==> src/rtl/ula_arbitro_if.sv <==
// Requester / ULA bus of ula_arbitro.
// The arbiter takes the slave modport. The requesters and the ULA instance sit on the master side.
interface ula_arbitro_if #(
  parameter int W = 32
);
  // requester 0
  logic         req_0;
  logic [4:0]   op_0;
  logic [W-1:0] rs_0;
  logic [W-1:0] rt_0;
  logic         ack_0;
  logic         done_0;
  logic         erro_0;
  // requester 1
  logic         req_1;
  logic [4:0]   op_1;
  logic [W-1:0] rs_1;
  logic [W-1:0] rt_1;
  logic         ack_1;
  logic         done_1;
  logic         erro_1;
  // shared results
  logic [W-1:0] resultado;
  logic [W-1:0] hi;
  logic [W-1:0] lo;
  // ULA side
  logic [4:0]   ula_op;
  logic [W-1:0] ula_rs;
  logic [W-1:0] ula_rt;
  logic [W-1:0] ula_saida;
  logic [W-1:0] ula_hi;
  logic [W-1:0] ula_lo;

  modport slave (
    input  req_0, op_0, rs_0, rt_0, req_1, op_1, rs_1, rt_1,
    input  ula_saida, ula_hi, ula_lo,
    output ack_0, done_0, erro_0, ack_1, done_1, erro_1,
    output resultado, hi, lo, ula_op, ula_rs, ula_rt
  );

  modport master (
    output req_0, op_0, rs_0, rt_0, req_1, op_1, rs_1, rt_1,
    output ula_saida, ula_hi, ula_lo,
    input  ack_0, done_0, erro_0, ack_1, done_1, erro_1,
    input  resultado, hi, lo, ula_op, ula_rs, ula_rt
  );
endinterface

==> src/rtl/ula_arbitro.sv <==
// ula_arbitro: round-robin arbiter that shares one ULA between two requesters.
// Requester 0 is the core datapath. Requester 1 is the OS/IO context.
// Each operation runs through the sequence IDLE -> EXEC -> WAIT -> DONE.
// Only one op is in flight at a time, so throughput is one op every 4 cycles.
// Optional feature: define ULA_ARB_DIV0_TRAP_EN to trap division or remainder by zero.
// A trapped op is never issued to the ULA, it returns resultado=0, and erro pulses together with done.
module ula_arbitro #(
  parameter int         W       = 32,
  parameter logic [4:0] IDLE_OP = 5'b11111
) (
  input logic        clock,
  input logic        reset,
  ula_arbitro_if.slave bus
);

  typedef enum logic [1:0] {IDLE, EXEC, WAIT, DONE} state_t;

  localparam logic [4:0] OP_MULT = 5'b00010;

  state_t       state, state_nxt;
  logic         owner;
  logic         last_grant;
  logic         trap;
  logic         grant_any;
  logic         winner;
  logic [4:0]   sel_op;
  logic [W-1:0] sel_rs;
  logic [W-1:0] sel_rt;
  logic [4:0]   op_q;
  logic [W-1:0] rs_q;
  logic [W-1:0] rt_q;
  logic [W-1:0] resultado_q;
  logic [W-1:0] hi_q;
  logic [W-1:0] lo_q;

  // Round-robin choice: on a tie the requester that did not win last time wins now.
  always_comb begin
    grant_any = bus.req_0 | bus.req_1;
    winner    = (bus.req_0 && bus.req_1) ? ~last_grant : bus.req_1;
    sel_op    = winner ? bus.op_1 : bus.op_0;
    sel_rs    = winner ? bus.rs_1 : bus.rs_0;
    sel_rt    = winner ? bus.rt_1 : bus.rt_0;
  end

  // Next-state logic: only the IDLE state waits. All other states advance every cycle.
  always_comb begin
    state_nxt = state;
    case (state)
      IDLE:    if (grant_any) state_nxt = EXEC;
      EXEC:    state_nxt = WAIT;
      WAIT:    state_nxt = DONE;
      DONE:    state_nxt = IDLE;
      default: state_nxt = IDLE;
    endcase
  end

  // State register.
  always_ff @(posedge clock or negedge reset) begin
    if (!reset) state <= IDLE;
    else        state <= state_nxt;
  end

  // Latch the granted request. Capture the ULA result at the end of WAIT.
  always_ff @(posedge clock or negedge reset) begin
    if (!reset) begin
      owner       <= 1'b0;
      last_grant  <= 1'b1;
      op_q        <= IDLE_OP;
      rs_q        <= '0;
      rt_q        <= '0;
      resultado_q <= '0;
      hi_q        <= '0;
      lo_q        <= '0;
    end else begin
      if (state == IDLE && grant_any) begin
        owner      <= winner;
        last_grant <= winner;
        op_q       <= sel_op;
        rs_q       <= sel_rs;
        rt_q       <= sel_rt;
      end
      if (state == WAIT) begin
        resultado_q <= trap ? '0 : bus.ula_saida;
        if (!trap && op_q == OP_MULT) begin
          hi_q <= bus.ula_hi;
          lo_q <= bus.ula_lo;
        end
      end
    end
  end

`ifdef ULA_ARB_DIV0_TRAP_EN
  // Flag a granted div/rem whose divisor is zero. The flag suppresses issue and raises erro.
  always_ff @(posedge clock or negedge reset) begin
    if (!reset) trap <= 1'b0;
    else if (state == IDLE && grant_any)
      trap <= ((sel_op == 5'b00011) || (sel_op == 5'b00100)) && (sel_rt == '0);
  end
`else
  // No trap: every op is issued to the ULA as-is.
  always_comb trap = 1'b0;
`endif

  // Handshake pulses and ULA drive. Outside EXEC the ULA sees the idle op with zero operands.
  always_comb begin
    bus.ack_0  = 1'b0;
    bus.ack_1  = 1'b0;
    bus.done_0 = 1'b0;
    bus.done_1 = 1'b0;
    bus.erro_0 = 1'b0;
    bus.erro_1 = 1'b0;
    bus.ula_op = IDLE_OP;
    bus.ula_rs = '0;
    bus.ula_rt = '0;
    case (state)
      EXEC: begin
        bus.ack_0 = ~owner;
        bus.ack_1 = owner;
        if (!trap) begin
          bus.ula_op = op_q;
          bus.ula_rs = rs_q;
          bus.ula_rt = rt_q;
        end
      end
      DONE: begin
        bus.done_0 = ~owner;
        bus.done_1 = owner;
        bus.erro_0 = trap & ~owner;
        bus.erro_1 = trap & owner;
      end
      default: ;
    endcase
  end

  assign bus.resultado = resultado_q;
  assign bus.hi        = hi_q;
  assign bus.lo        = lo_q;

endmodule

==> src/flat_wrapper.sv <==
// flat-port wrapper written by rule: the top's interface ports become plain ports
module ula_arbitro_flat 
#(
  parameter int         W       = 32,
  parameter logic [4:0] IDLE_OP = 5'b11111
)
  (clock, reset, bus_req_0, bus_op_0, bus_rs_0, bus_rt_0, bus_req_1, bus_op_1, bus_rs_1, bus_rt_1, bus_ula_saida, bus_ula_hi, bus_ula_lo, bus_ack_0, bus_done_0, bus_erro_0, bus_ack_1, bus_done_1, bus_erro_1, bus_resultado, bus_hi, bus_lo, bus_ula_op, bus_ula_rs, bus_ula_rt);
  ula_arbitro_if #(.W(W)) bus_i ();
  input logic clock;
  input logic reset;
  input wire logic [$bits(bus_i.req_0)-1:0] bus_req_0;
  input wire logic [$bits(bus_i.op_0)-1:0] bus_op_0;
  input wire logic [$bits(bus_i.rs_0)-1:0] bus_rs_0;
  input wire logic [$bits(bus_i.rt_0)-1:0] bus_rt_0;
  input wire logic [$bits(bus_i.req_1)-1:0] bus_req_1;
  input wire logic [$bits(bus_i.op_1)-1:0] bus_op_1;
  input wire logic [$bits(bus_i.rs_1)-1:0] bus_rs_1;
  input wire logic [$bits(bus_i.rt_1)-1:0] bus_rt_1;
  input wire logic [$bits(bus_i.ula_saida)-1:0] bus_ula_saida;
  input wire logic [$bits(bus_i.ula_hi)-1:0] bus_ula_hi;
  input wire logic [$bits(bus_i.ula_lo)-1:0] bus_ula_lo;
  output wire logic [$bits(bus_i.ack_0)-1:0] bus_ack_0;
  output wire logic [$bits(bus_i.done_0)-1:0] bus_done_0;
  output wire logic [$bits(bus_i.erro_0)-1:0] bus_erro_0;
  output wire logic [$bits(bus_i.ack_1)-1:0] bus_ack_1;
  output wire logic [$bits(bus_i.done_1)-1:0] bus_done_1;
  output wire logic [$bits(bus_i.erro_1)-1:0] bus_erro_1;
  output wire logic [$bits(bus_i.resultado)-1:0] bus_resultado;
  output wire logic [$bits(bus_i.hi)-1:0] bus_hi;
  output wire logic [$bits(bus_i.lo)-1:0] bus_lo;
  output wire logic [$bits(bus_i.ula_op)-1:0] bus_ula_op;
  output wire logic [$bits(bus_i.ula_rs)-1:0] bus_ula_rs;
  output wire logic [$bits(bus_i.ula_rt)-1:0] bus_ula_rt;
  assign bus_i.req_0 = bus_req_0;
  assign bus_i.op_0 = bus_op_0;
  assign bus_i.rs_0 = bus_rs_0;
  assign bus_i.rt_0 = bus_rt_0;
  assign bus_i.req_1 = bus_req_1;
  assign bus_i.op_1 = bus_op_1;
  assign bus_i.rs_1 = bus_rs_1;
  assign bus_i.rt_1 = bus_rt_1;
  assign bus_i.ula_saida = bus_ula_saida;
  assign bus_i.ula_hi = bus_ula_hi;
  assign bus_i.ula_lo = bus_ula_lo;
  assign bus_ack_0 = bus_i.ack_0;
  assign bus_done_0 = bus_i.done_0;
  assign bus_erro_0 = bus_i.erro_0;
  assign bus_ack_1 = bus_i.ack_1;
  assign bus_done_1 = bus_i.done_1;
  assign bus_erro_1 = bus_i.erro_1;
  assign bus_resultado = bus_i.resultado;
  assign bus_hi = bus_i.hi;
  assign bus_lo = bus_i.lo;
  assign bus_ula_op = bus_i.ula_op;
  assign bus_ula_rs = bus_i.ula_rs;
  assign bus_ula_rt = bus_i.ula_rt;
  ula_arbitro #(.W(W), .IDLE_OP(IDLE_OP)) u_core (.clock(clock), .reset(reset), .bus(bus_i));
endmodule
==> config.mk <==
export PLATFORM = ihp-sg13g2
export DESIGN_NAME = ula_arbitro_flat
export DESIGN_NICKNAME = d
export VERILOG_FILES = /design/src/rtl/ula_arbitro_if.sv /design/src/rtl/ula_arbitro.sv /design/src/flat_wrapper.sv
export SDC_FILE = /design/constraint.sdc
export NUM_CORES = 1
export LEC_CHECK = 0
export ABC_CLOCK_PERIOD_IN_PS = 1700
export BUFFER_PORTS_ARGS = -buffer_cell sg13g2_buf_2
export CORE_UTILIZATION = 49
export DETAILED_ROUTE_END_ITERATION = 10
export HOLD_SLACK_MARGIN = 0.06
export PLACE_DENSITY = 0.9
export SYNTH_ARGS = -nofsm -noshare
export SYNTH_HDL_FRONTEND = slang
export SYNTH_SLANG_ARGS = --single-unit
==> constraint.sdc <==
create_clock -name clock -period 1.7 [get_ports clock]
set_clock_uncertainty 0.15 [all_clocks]
set_input_delay 0.34 -clock clock [delete_from_list [all_inputs] [get_ports clock]]
set_output_delay 0.34 -clock clock [all_outputs]
set_load 0.01 [all_outputs]
# == Yosys cells after proc, flatten, opt, wreduce, memory -nomap -nowiden ==
# Cells that the tools add are included.
# totals
out_inout_bits,171
input_bits,238
elab_cells,34
regBits,169
# classes
muxes,13
eq_ne,5
n_bitwise,3
reduce_logical,4
# op_table
operator,count
2-to-1 mux 32 bit,4
2-to-1 mux 5 bit,2
one-hot mux 2 bit (4 select lines),1
"== test 5 x 2 -> 1 bit, second input constant",1
2-to-1 mux 1 bit,5
"== test 2 bit, second input constant",2
"== test 2 x 1 -> 1 bit, second input constant",1
logical AND 1 bit,2
zero test 2 bit,1
2-to-1 mux 2 bit,1
"!= test 2 x 1 -> 1 bit, second input constant",1
NOT 1 bit,2
AND reduction 2 bit,1
bitwise OR 1 bit,1

# == Depth between registers and ports, before layout ==
# Gate-level depths: netlist of the first run.
# depth
word_depth,3
ltp_mapped,7
ltp_nobuf,3

# == Least setup slack after synthesis of the first run ==
# No wires, ideal clock.
# synth_path
path_kind,flip-flop to flip-flop
start,register u_core.state[1]
end,register u_core.hi_q[10] (netlist: u_core.bus.hi[10])
t_arrival_ns,0.961
period_less_slack_ns,1.233
stages_incl_launch_ff,8
required_time_ns,1.428
setup_ns,0.122
path_buffers,4
path_slack_ns,0.467
cell_sequence,dfrbpq_1 -> buf_8 -> nor2b_2 -> buf_8 -> and4_2 -> buf_16 -> buf_16 -> mux2_1
# synth_between
elab_chain_cells,2
# synth_lines
element,line_no,rtl
start: declaration,ula_arbitro.sv:20,"state_t state, state_nxt;"
start signal: assignment,ula_arbitro.sv:60,else state <= state_nxt;
== test 2 bit,ula_arbitro.sv:82,if (state == WAIT) begin
AND reduction 2 bit (no source line),--,
end signal: assignment,ula_arbitro.sv:85,hi_q <= bus.ula_hi;
end: declaration,ula_arbitro.sv:33,logic [W-1:0] hi_q;
# No other way between the ends.
# A chain may end at the register's enable or synchronous reset.

# == Worst setup path in the final report of the first run ==
# layout_path
start,register u_core.state[0]
end,output port bus_ula_rt[4]
# layout_between
elab_chain_cells,2
# layout_lines
element,line_no,rtl
== test 2 x 1 -> 1 bit,ula_arbitro.sv:115,case (state)
2-to-1 mux 32 bit,ula_arbitro.sv:115,
end: declaration,flat_wrapper.sv:33,output wire logic [$bits(bus_i.ula_rt)-1:0] bus_ula_rt;
# No other way between the ends.

==> results.md, run 1 <==
- The flow ran to the end, but the final reports show violations.
- The checks that failed: max-fanout violations, negative setup slack.
- The detailed router finished its first iteration with about 1200 violations.
- At the pin with the least slew margin, the transition time is ~0.29 ns.
- The post-route netlist has between 30 and 40% of its cells at a drive strength greater than 1.
- The final count of negative-setup-slack endpoints is 1.
- In this run the vertical extent of the chip is 208 um.
- Port buffering added 406 buffers.
- The first global-routing pass estimated around 86000 um of wire.
- After clock tree synthesis, the clock-pin slew on the worst setup and hold paths is 0.03 ns.
- The final routed wirelength across all metal layers is roughly 62000 um.
- The sequential cell area in the final layout is about 8300 sq um.
- Compared with the post-synthesis result, the final layout area differs by 67.1%.
- The number of cells on the worst reg-to-reg path is 7.
- Setup repair after global routing could not meet its margin everywhere.
- The later pin in the worst-skew pair is clocked with a latency of approximately 0.38 ns.
- In this run the worst path has a maximum fanout of 8.
- For this design the top-level I/O count stands at approximately 410.
- For this run, the number of Yosys warnings is 1.
- The synthesized netlist contains 23 unique library cells.
- The overall via count from detail_route is approximately 11000.
- The area used by multi-input combinational logic is 5340 sq um.
- The count of pins over their slew limit is 0.
- The final-layout worst hold slack is between 0.07 and 0.08 ns.
- The global placer's final weighted congestion is around 0.6.
- The type of element launching the critical path is a flip-flop.
- Data on the critical path is required at its endpoint by approximately 1.2 ns.
- The terminus of the critical flop-to-flop path is u_core.rs_q[26].
- The number of antenna violations at the first check in global routing was 0.
- The sum of overflow across all layers after global routing is 0.
- The tap cell count is 0.
- The worst hold path begins at bus_ula_hi[19].
- The global routing usage summed across all routing layers is a little under a fifth.
- The reg-to-reg startpoint is u_core.state[0].
- The antenna violation net count after detailed routing is 0.
- TritonCTS built the clock tree.
- The average instance in the mapped netlist occupies 20.0 sq um.
- The total leakage power is between 600 and 700 nW.
- Buffers inserted during clock tree synthesis total 49.
- The signal on the critical path passes through inv_4 -> nor2_2 -> buf_8 -> buf_16 -> and2_1 -> buf_2.
- The min-delay analysis places its worst path in the category input port to flip-flop.
- The number of antenna diodes is 0.
- Max-cap violations in this run came to 0.
- The final layout net count is between 1500 and 2000.
- The detailed-route vias per instance is just under 7.
- The pin count of the biggest net entering global routing is 17.
- The worst register-to-register path has a setup slack of 0.05 ns.
- The initial utilization of the core area, before any placement, comes to approximately 50%.
- The synthesized area is approximately 15000 sq um.
- The via count of the first global-routing pass is 9863.
- The max-fanout violation count is 1.
- Together, buffers and inverters on the worst path number 4.
- The largest voltage drop on the vdd net is 29.3 mV.
- Counting instances, the worst hold path has a depth of 2.
- The detailed-route wire length per cell is approximately 40 um.
- The final HPWL from detailed placement is roughly 36000 um.
- The final period utilization is 100%.
- The die covers between 40000 and 50000 sq um.
- After synthesis, flip-flops and latches occupy roughly 57% of the total area.
- The critical path in this run is classified as flip-flop to primary output.
- The H-tree generated during clock tree synthesis spans 5 levels.
- The site row count is 45.
- For this run, design rule violations remaining after detail routing come to 0.
- The cell count after synthesis came out at between 700 and 800.
- The arrival time at the worst endpoint is ~1.2 ns.
- The root buffer cell chosen for the clock tree is buf_8.
- The path with the worst hold slack has its endpoint at u_core.bus.hi[19].
- The slack of the critical path is -0.00188 ns.
- The clock passes through at most 3 buffers.
- The max-slew headroom at the worst pin is roughly 88%.
- The core region is slightly below 30000 sq um.
- The total of flip-flops plus latches after synthesis is 169.
- The critical path's top delay family is buffers and inverters.
- Clock tree synthesis found a total of 169 sinks.
- The layout has between 800 and 900 filler cells.
- The floorplan step set the die width to 208 um.
- The capturing element type of the critical path is a primary output.
- The largest single stage delay on the critical path is roughly 0.22 ns.
- The cell area power density is 827 nW/um^2.
- On the critical path, the stage with the largest delay is an instance of dfrbpq_2.
- The count of final hold-check violations was 0.
- The maximum clock frequency is about 590 MHz.
- The pre-CTS setup slack is 0.144 ns.
- The clock period minus final worst setup slack is 1.70 ns.
- The number of iterations in the first detailed-routing pass is 5.
power breakdown:
part	total, W	internal, W	switching (W)
registers	0.00871	0.00784	0.000876
clock network	0.00432	0.00281	0.00151
logic	0.00720	0.00390	0.00329
total	0.0202	0.0146	0.00567
cell usage after synthesis:
library cell	n	area [sq um]
mux2_1	96	1740
and4_2	1	16.3
a21oi_1	1	9.07
buf_4	1	14.5
nor2b_1	1	9.07
and2_1	66	599
nor3_1	2	18.1
nand2_1	8	58.1
buf_2	20	181
nor2_1	3	21.8
nand2b_1	1	9.07
buf_8	2	47.2
inv_1	12	65.3
buf_16	7	318
o21ai_1	71	644
or2_1	2	18.1
tielo	1	7.26
buf_1	56	406
nand4_1	138	1500
dfrbpq_1	169	8280
and3_1	1	12.7
nor2b_2	1	12.7
nand3_1	71	644
stage by stage:
stage | total power, W | instances | setup TNS [ns] | util, % | instance area (sq um)
5_1_grt | 0.0209 | 1520 | -1.17 | 83.4 | 24400
6_report | 0.0202 | 1520 | -0.00188 | 83.4 | 24400
2_1_floorplan | 0.0110 | 732 | 0 | - | 14600
4_1_cts | 0.0190 | 1511 | -0.0902 | 82.2 | 24100
3_5_place_dp | 0.0135 | 1224 | 0 | 64.0 | 18800
3_3_place_gp | 0.0132 | 1223 | 0 | 64.0 | 18800
cell usage in the layout (no fill, tap or decap), drive strengths merged:
master / Yosys / routed
nor2: 3 / 3
mux2: 96 / 96
nand3: 71 / 71
nor2b: 2 / 2
and4: 1 / 1
nor3: 2 / 2
nand2: 8 / 8
tielo: 1 / 2
inv: 12 / 21
and3: 1 / 1
and2: 66 / 66
dfrbpq: 169 / 169
or2: 2 / 2
o21ai: 71 / 71
nand4: 138 / 138
buf: 86 / 636
nand2b: 1 / 1
dlygate4sd3: 0 / 229
a21oi: 1 / 1
worst reg2reg max path, delay by kind of cell (launching register included):
kind          cells  stage delay, ns
flops             1            0.21
simple gates      3            0.34
buf+inv           4            0.83
final cells by class:
class,count,share of cell area [%]
timing repair buffer,816,37.6
inverter,12,0.289
multi-input combinational,463,21.8
tie,2,0.0594
clock inverter,9,0.200
sequential,169,33.9
clock buffer,49,6.15
state kept, by name, summed over array words and instances, names as in the netlist:
register	count
u_core.owner	1
u_core.bus.hi	32
u_core.bus.lo	32
u_core.bus.resultado	32
u_core.op_q	5
u_core.last_grant	1
u_core.rt_q	32
u_core.rs_q	32
u_core.state	2
worst max-delay path by stage:
| stage | from | endpoint | slack (ns) | cells after the start |
|---|---|---|---|---|
| floorplan | u_core.state[1] | u_core.bus.hi[10] | 0.47 | 7 |
| global placement | u_core.state[0] | bus_ula_rt[2] | 0.21 | 6 |
| detailed placement | u_core.state[0] | bus_ula_op[0] | 0.14 | 6 |
| CTS | u_core.state[0] | bus_ula_rs[19] | -0.01 | 6 |
| global route | u_core.state[0] | bus_ula_rt[4] | -0.06 | 6 |
| finish | u_core.state[0] | bus_ula_rt[4] | -0.002 | 6 |
cells by family after synthesis:
logic type / share of synthesized area, %
buf+inv: 7.05
compound gates: 4.46
mux: 11.9
flops: 56.6
simple gates: 20.0
other cells: 0.0496
routing by layer:
metal | global-route usage (%) | up-vias | wire length (um)
Metal5 | 0.0492 | - | 146
Metal4 | 5.96 | 37 | 9940
Metal3 | 22.7 | 1054 | 22200
Metal2 | 47.7 | 5038 | 30200
Metal1 | - | 4395 | -
timing repair:
action / 4_1_cts / 5_1_grt
setup buffers: 1 / 8
hold buffers: 228 / 1
pin swaps: 0 / 8
resized for setup: 18 / 43
endpoints found under the setup margin: 69 / 112
endpoints found under the hold margin: 164 / 1
No activity file was read; power rests on OpenSTA's default activity.
==> run 2: changes to the inputs <==
--- a/config.mk
+++ b/config.mk
@@ -7,10 +7,12 @@
 export LEC_CHECK = 0
 export ABC_CLOCK_PERIOD_IN_PS = 1700
 export BUFFER_PORTS_ARGS = -buffer_cell sg13g2_buf_2
-export CORE_UTILIZATION = 49
+export CELL_PAD_IN_SITES_DETAIL_PLACEMENT = 2
+export CELL_PAD_IN_SITES_GLOBAL_PLACEMENT = 2
+export CORE_UTILIZATION = 31
 export DETAILED_ROUTE_END_ITERATION = 10
 export HOLD_SLACK_MARGIN = 0.06
-export PLACE_DENSITY = 0.9
+export PLACE_DENSITY = 0.89
 export SYNTH_ARGS = -nofsm -noshare
 export SYNTH_HDL_FRONTEND = slang
 export SYNTH_SLANG_ARGS = --single-unit
==> run 2 against run 1 <==
The flow finishes with violations (max-fanout violations). Combinational power decreased by 9.4%. Design area decreased by 0.12%. First-iteration DRC count down 18%. Utilization down 31 points. Worst hold slack got worse by 0.0080 ns. Critical path depth increased by 2. Wire length up 15%. Clock power is essentially flat. Via count fell by 5.2%. Worst setup slack better by 0.022 ns. Highest routed layer unchanged.
==> results.md, run 2 (same netlist as run 1, synthesis figures left out) <==
- The clock latency at the later pin of the worst-skew pair is 0.38 ns.
- For this run, the slowest stage of the critical path takes roughly 0.39 ns.
- In this run, placement finished with an instance count of around 1200.
- Sequential cells account for about 44% of the total power.
- The detailed-route vias per instance is between 6 and 7.
- The critical path start-end classification is flip-flop to flip-flop.
- For this design, the sink count on the clock tree is between 150 and 200.
- The routed design has about 72000 um of wire.
- The starting density of the core is a little under a third.
- The Metal2 layer wirelength in the final routing is 40600 um.
- The CTS tree is built.
- Setup repair after global routing could not meet its margin everywhere.
- The detail route stage leaves a number of antenna-violating nets equal to 0.
- The TritonCTS buffer count is 49.
- At the end of the flow, the number of nets in the layout was between 1500 and 2000.
- The via count of the first global-routing pass came to approximately 10000.
- The global routing usage summed across all routing layers is between 10% and 20%.
- The checks that failed: max-fanout violations.
- The class of the tightest hold or removal check is input port to flip-flop.
- The first global-routing pass estimated about 100000 um of wire.
- For this design the ratio of total power to cell area is around 800 nW/um^2.
- The number of buffers and inverters on the critical path is 5.
- The number of antenna violations at the first check in global routing is 0.
- The site row count is 57.
- Detailed routing inserted a total of ~10000 vias.
- The total leakage power is between 1500 and 2000 nW.
- In the layout the commonest cells are buf_2, dlygate4sd3_1, dfrbpq_1, nand4_1, buf_1.
- The Metal4 wire length is about 3200 um.
- The clock period minus final worst setup slack is ~1.7 ns.
- The repair_antennas step left the layout with diodes totalling 0.
- The max capacitance violation total is 0.
- In this run the deepest clock path goes through 3 buffers.
- Traced cell by cell, the critical path runs through buf_1 -> nor2_2 -> buf_4 -> buf_1 -> buf_4 -> nand4_1 -> nand3_1 -> dlygate4sd3_1.
- The worst setup path is captured at a flip-flop.
- The final cell count without fillers is 1523.
- The H-tree was split into 5 levels.
- After detailed routing, the average wire length per cell comes to about 47 um.
- The analysis attributes to net switching a power of approximately 0.0057 W.
- The slack of the critical path is between 0.02 and 0.025 ns.
- On the critical path, the stage with the largest delay is an instance of dlygate4sd3_1.
- The largest fanout on the critical path is 6.
- The largest voltage drop on the vdd net is ~16 mV.
- From synthesis to final layout, the design area changed by 66.9%.
- The critical path's top delay family is buffers and inverters.
- The cell-internal power is around 0.014 W.
- For the worst setup path, the data required time is 1.80 ns.
- The tree is rooted in a buf_8.
- The wire length on Metal3 is about 28000 um.
- Data arrives at the worst endpoint at 1.78 ns.
- The sum of overflow across all layers after global routing is 0.
- The pre-CTS setup slack is approximately 0.18 ns.
- The number of iterations in the first detailed-routing pass is 4.
- The global placer's final weighted congestion is ~0.60.
- The max-slew headroom at the worst pin is ~88%.
- During placement, the flow inserted port buffers numbering ~410.
- The switching share of power is between 20 and 30%.
- After detailed routing, the number of remaining DRC violations is 0.
- From bottom edge to top edge, the die measures between 200 and 300 um.
- After floorplanning, the core was sized to cover between 40000 and 50000 sq um.
- In the final layout, the share of cells above drive strength 1 is between 30% and 40%.
- The count of final hold-check violations came to 0.
- The die is roughly 250 um wide.
- The final period utilization is a little over nine tenths.
- The number of violations reported at the end of detailed-routing iteration 0 is just under 1000.
- 409 I/O pins were placed.
- Clock-pin slew was measured on the worst setup and hold paths at roughly 0.03 ns.
- Entering global routing, the biggest net connects 17 pins.
- At the pin with the least slew margin, the transition time is just over 0.3 ns.
- The design received a total of 0 well taps at floorplan.
- Detailed placement ended at an HPWL of between 40000 and 50000 um.
- The max-fanout violation count was 1.
- Setup violations remaining at the end of the flow were counted as 0.
- The library cell used most frequently in the layout, excluding fill and tap cells, is buf_2.
- The maximum clock frequency is ~600 MHz.
- The fraction of power consumed by combinational cells is between 30 and 40%.
- The count of pins over their slew limit is 0.
- The worst setup path is launched from a flip-flop.
- The die covers 63600 sq um.
- The run finished, with violations left.
- The clock network fraction of total power is between 20% and 30%.
==> run 2: cell count changes in the layout (fill, tap and decap cells not counted), sizes merged <==
cell	before	now
buf	636	639
==> run 2: path summary, 6_finish.rpt <==
check	startpoint	end	slack, ns	depth (start not counted)
min in group asynchronous	reset	u_core.bus.resultado[12]	0.22	2
worst min register to register	u_core.bus.resultado[13]	u_core.bus.resultado[13]	0.17	1
max in group asynchronous	reset	u_core.op_q[4]	0.68	5
worst min-delay path	bus_rs_1[17]	u_core.rs_q[17]	0.07	3
worst max-delay path	u_core.state[0]	u_core.rt_q[0]	0.02	8
worst max register to register	u_core.state[0]	u_core.rt_q[0]	0.02	8
==> run 2: routing by layer <==
metal | vias up | share of wire (%) | track usage, %
Metal1 | 4385 | - | -
Metal2 | 5219 | 57 | 39.8
Metal3 | 369 | 39 | 19.4
Metal4 | 3 | 4.4 | 0.968
Metal5 | - | 0.021 | 0
==> run 2: cell type report <==
class                      count  area [sq um]
sequential                   169          8280
fill                        2795         22300
tie                            2          14.5
clock inverter                 9          49.0
timing repair buffer         819          9170
multi-input combinational    463          5330
inverter                      12          67.1
clock buffer                  49          1500
==> run 2: power groups by stage <==
| stage | clock (W) | combinational (W) | sequential (W) |
|---|---|---|---|
| finish | 0.00432 | 0.00652 | 0.00866 |
| floorplan | 0 | 0.00253 | 0.00849 |
| detailed placement | 0 | 0.00516 | 0.00855 |
| global placement | 0 | 0.00496 | 0.00846 |
| CTS | 0.00425 | 0.00598 | 0.00855 |
| global route | 0.00453 | 0.00694 | 0.00875 |
==> run 2: timing repair <==
| action | CTS | global route |
|---|---|---|
| hold endpoints to repair | 165 | 0 |
| setup buffers | 1 | 4 |
| hold buffers | 230 | 0 |
| pin swaps | 1 | 6 |
| resized for setup | 14 | 27 |
| endpoints found under the setup margin | 67 | 63 |
==> run 2: worst min-delay path: stages <==
cell and delay (ns):
buf_2 0.06, nand4_1 0.06, nand3_1 0.09
==> run 2: metrics by stage <==
step           util, %  hold slack [ns]  power [W]  setup TNS [ns]  cell area [sq um]
3_5_place_dp      40.5            0.161     0.0137               0              18900
4_1_cts           51.9           0.0666     0.0188               0              24300
5_1_grt           52.2            0.116     0.0202         -0.0419              24400
2_1_floorplan        -            0.131     0.0110               0              14600
6_report          52.2           0.0710     0.0195               0              24400
3_3_place_gp      40.4            0.151     0.0134               0              18900
==> run 3: changes to the inputs <==
--- a/config.mk
+++ b/config.mk
@@ -13,6 +13,7 @@
 export DETAILED_ROUTE_END_ITERATION = 10
 export HOLD_SLACK_MARGIN = 0.06
 export PLACE_DENSITY = 0.89
+export SETUP_SLACK_MARGIN = 0.4
 export SYNTH_ARGS = -nofsm -noshare
 export SYNTH_HDL_FRONTEND = slang
 export SYNTH_SLANG_ARGS = --single-unit
==> run 3 against run 2 <==
The flow still finishes with violations (max-fanout violations). Critical path type is now flip-flop to primary output. Critical path depth down 1. Worst hold slack better by 0.025 ns. Via count up 7.4%. Power up 11%. Sequential share of layout area down 2.7 points. Register-to-register slack better by 0.13 ns. Clock power up 3%. Sequential power up 1%. Highest routed layer unchanged. Fmax up 0.64%. First-iteration DRC count up 13%. Die area unchanged.
==> results.md, run 3 (same netlist as run 1, synthesis figures left out) <==
- The run finished, with violations left.
- The final reports fail on max-fanout violations.
- The analysis attributes to cell leakage a power of between 1500 and 2000 nW.
- In the layout the commonest cells are buf_2, dlygate4sd3_1, dfrbpq_1, nand4_1, buf_8.
- The post-placement cell area is approximately 19000 sq um.
- During I/O placement, the number of pins put on the boundary was 409.
- Setup repair after global routing could not meet its margin everywhere.
- Among all stages on the critical path, the largest delay is contributed by dfrbpq_2.
- At the worst endpoint, the arrival time is 1.18 ns.
- The HPWL after detailed placement is roughly 42000 um.
- The largest voltage drop on the vdd net is between 15 and 20 mV.
- The type of element launching the critical path is a flip-flop.
- The sum of overflow across all layers after global routing is 0.
- The worst-case clock buffer depth is 3.
- 0 antenna diodes ended up in the layout.
- The pin count of the biggest net entering global routing is 17.
- Using the TritonRoute via totals, the vias-per-cell ratio works out to between 6 and 7.
- Across all layers, the routed design uses 10700 vias.
- Across the run, the number of max-cap violations was 0.
- The site row count is 57.
- Leaving out fill and tap cells, the most frequent cell in the layout is buf_2.
- The worst setup path is captured at a primary output.
- The via count of the first global-routing pass was 10500.
- After detailed routing, the total wire length is around 81000 um.
- The class of the tightest hold or removal check is input port to flip-flop.
- Wire segments on Metal4 add up to around 6100 um in the final route.
- The worst path needs roughly 1.7 ns of the cycle, external delays included.
- The TritonCTS buffer count is 49.
- Counting tap cells, the placed design contains a total of ~1200 instances.
- The max-fanout violation count is 1.
- The detailed router used layers up to and including Metal5.
- The total number of H-tree levels is 5.
- Walking the worst path, the cells encountered are inv_4 -> nor2_2 -> buf_8 -> buf_16 -> buf_16 -> and2_2 -> buf_8.
- The clock sink count is between 150 and 200.
- The detail route stage leaves a number of antenna-violating nets equal to 0.
- The die boundary width is approximately 250 um.
- Of all nets on the critical path, the largest fanout is 8.
- The number of antenna violations at the first check in global routing is 0.
- Clock latency on the worst-skew pair, taken at its later pin, is ~0.38 ns.
- The wire length on Metal3 is between 30000 and 40000 um.
- The cell area power density is between 800 and 900 nW/um^2.
- The signed area change from the synthesized netlist to the final layout is 81.4%.
- The ratio of cells with drive above 1 in the final layout is roughly 40%.
- After the first detailed-routing iteration, the DRC count stood at about 1100.
- For this run, the post-layout net count is roughly 1800.
- The area of the core is between 40000 and 50000 sq um.
- At the pin with the least slew margin, the transition time is around 0.24 ns.
- The multi-input combinational cells in the finished layout cover a total of approximately 5400 sq um.
- The global placer's final weighted congestion is 0.601.
- Once layout is complete, the cells apart from fillers number 1554.
- The sequential cells in the finished layout cover a total of approximately 8300 sq um.
- The die is around 250 um tall.
- The clock-pin slew on the worst setup and hold paths is 0.03 ns.
- After filler insertion, the fill cell instance count of the layout stands at between 2000 and 3000.
- The final count of negative-setup-slack endpoints is 0.
- TritonCTS built the clock tree.
- Global routing consumed, over all layers together, about 15% of the routing resources.
- The final period utilization is 98.2%.
- On the worst path, the slowest cell contributes a delay of ~0.20 ns.
- The global-route wire length before repair is 104000 um.
- By startpoint and endpoint, the worst setup path is classified as flip-flop to primary output.
- The critical path data required time is 1.21 ns.
- The count of port buffers added during placement is 406.
- The final instance area is 26500 sq um.
- The max-slew headroom at the worst pin is between 90% and 100%.
- The count of final hold-check violations is 0.
- The count of pins over their slew limit came to 0.
- For this run, the top clock speed supported by timing is roughly 600 MHz.
- The Metal2 layer wirelength in the final routing is about 44000 um.
- After detailed routing, the number of remaining DRC violations is 0.
- The number of iterations in the first detailed-routing pass is 5.
- The tap cell count is 0.
- The initial utilization of the core area, before any placement, comes to 31.3%.
- The tree is rooted in a buf_8.
- After detailed routing, the average wire length per cell comes to around 52 um.
- The die covers 63600 sq um.
-- run 3: cell types whose count changed in the layout (fill, tap and decap cells not counted), sizes merged --
cell         delta
buf            +30
dlygate4sd3     +1
-- run 3: final timing paths --
check / cells past startpoint / to / from / slack, ns
hold reg to reg: 1 / u_core.bus.resultado[15] / u_core.bus.resultado[15] / 0.18
max in group asynchronous: 5 / u_core.op_q[4] / reset / 0.64
min in group asynchronous: 2 / u_core.bus.resultado[15] / reset / 0.25
hold / removal: 4 / u_core.op_q[1] / bus_op_1[1] / 0.1
setup reg to reg: 8 / u_core.bus.hi[10] / u_core.state[1] / 0.15
setup / recovery: 7 / bus_ula_rt[3] / u_core.state[0] / 0.03
-- run 3: timing repair --
action / 4_1_cts / 5_1_grt
setup buffers: 14 / 21
endpoints found under the hold margin: 165 / 0
hold buffers: 230 / 0
setup endpoints to repair: 198 / 229
pin swaps: 13 / 138
resized for setup: 85 / 170
gates cloned: 0 / 0
-- run 3: cell type report --
cell class | instances | area share, %
multi-input combinational | 463 | 20.2
sequential | 169 | 31.2
clock buffer | 49 | 5.67
clock inverter | 9 | 0.185
inverter | 12 | 0.273
timing repair buffer | 850 | 42.4
tie | 2 | 0.0547
-- run 3: per-stage QoR --
stage                     utilization, %  setup WS (ns)  total power [W]  hold WS, ns  TNS [ns]
after floorplan                        -          0.467           0.0110        0.131         0
after global placement              40.4          0.225           0.0134        0.151         0
after detailed placement            40.5          0.181           0.0137        0.161         0
after CTS                           53.1         0.0555           0.0191       0.0666         0
after global routing                56.8        -0.0285           0.0223       0.0797    -0.202
final                               56.8         0.0311           0.0217       0.0958         0
-- run 3: worst max-delay path, delay by kind of cell, from the launching register on --
kind | cells | cell delay [ns]
buf+inv | 5 | 0.40
simple gates | 2 | 0.21
flops | 1 | 0.20
-- run 3: report_power, final --
part	total, W	internal (W)	switching [W]
combinational	0.00849	0.00459	0.00391
clock	0.00443	0.00281	0.00161
sequential	0.00875	0.00783	0.000918
-- run 3: layer usage --
metal   global-route usage (%)  vias up
Metal1                       -     4469
Metal2                    41.3     5619
Metal3                    19.9      617
Metal4                    1.85        6
Metal5                       0        -
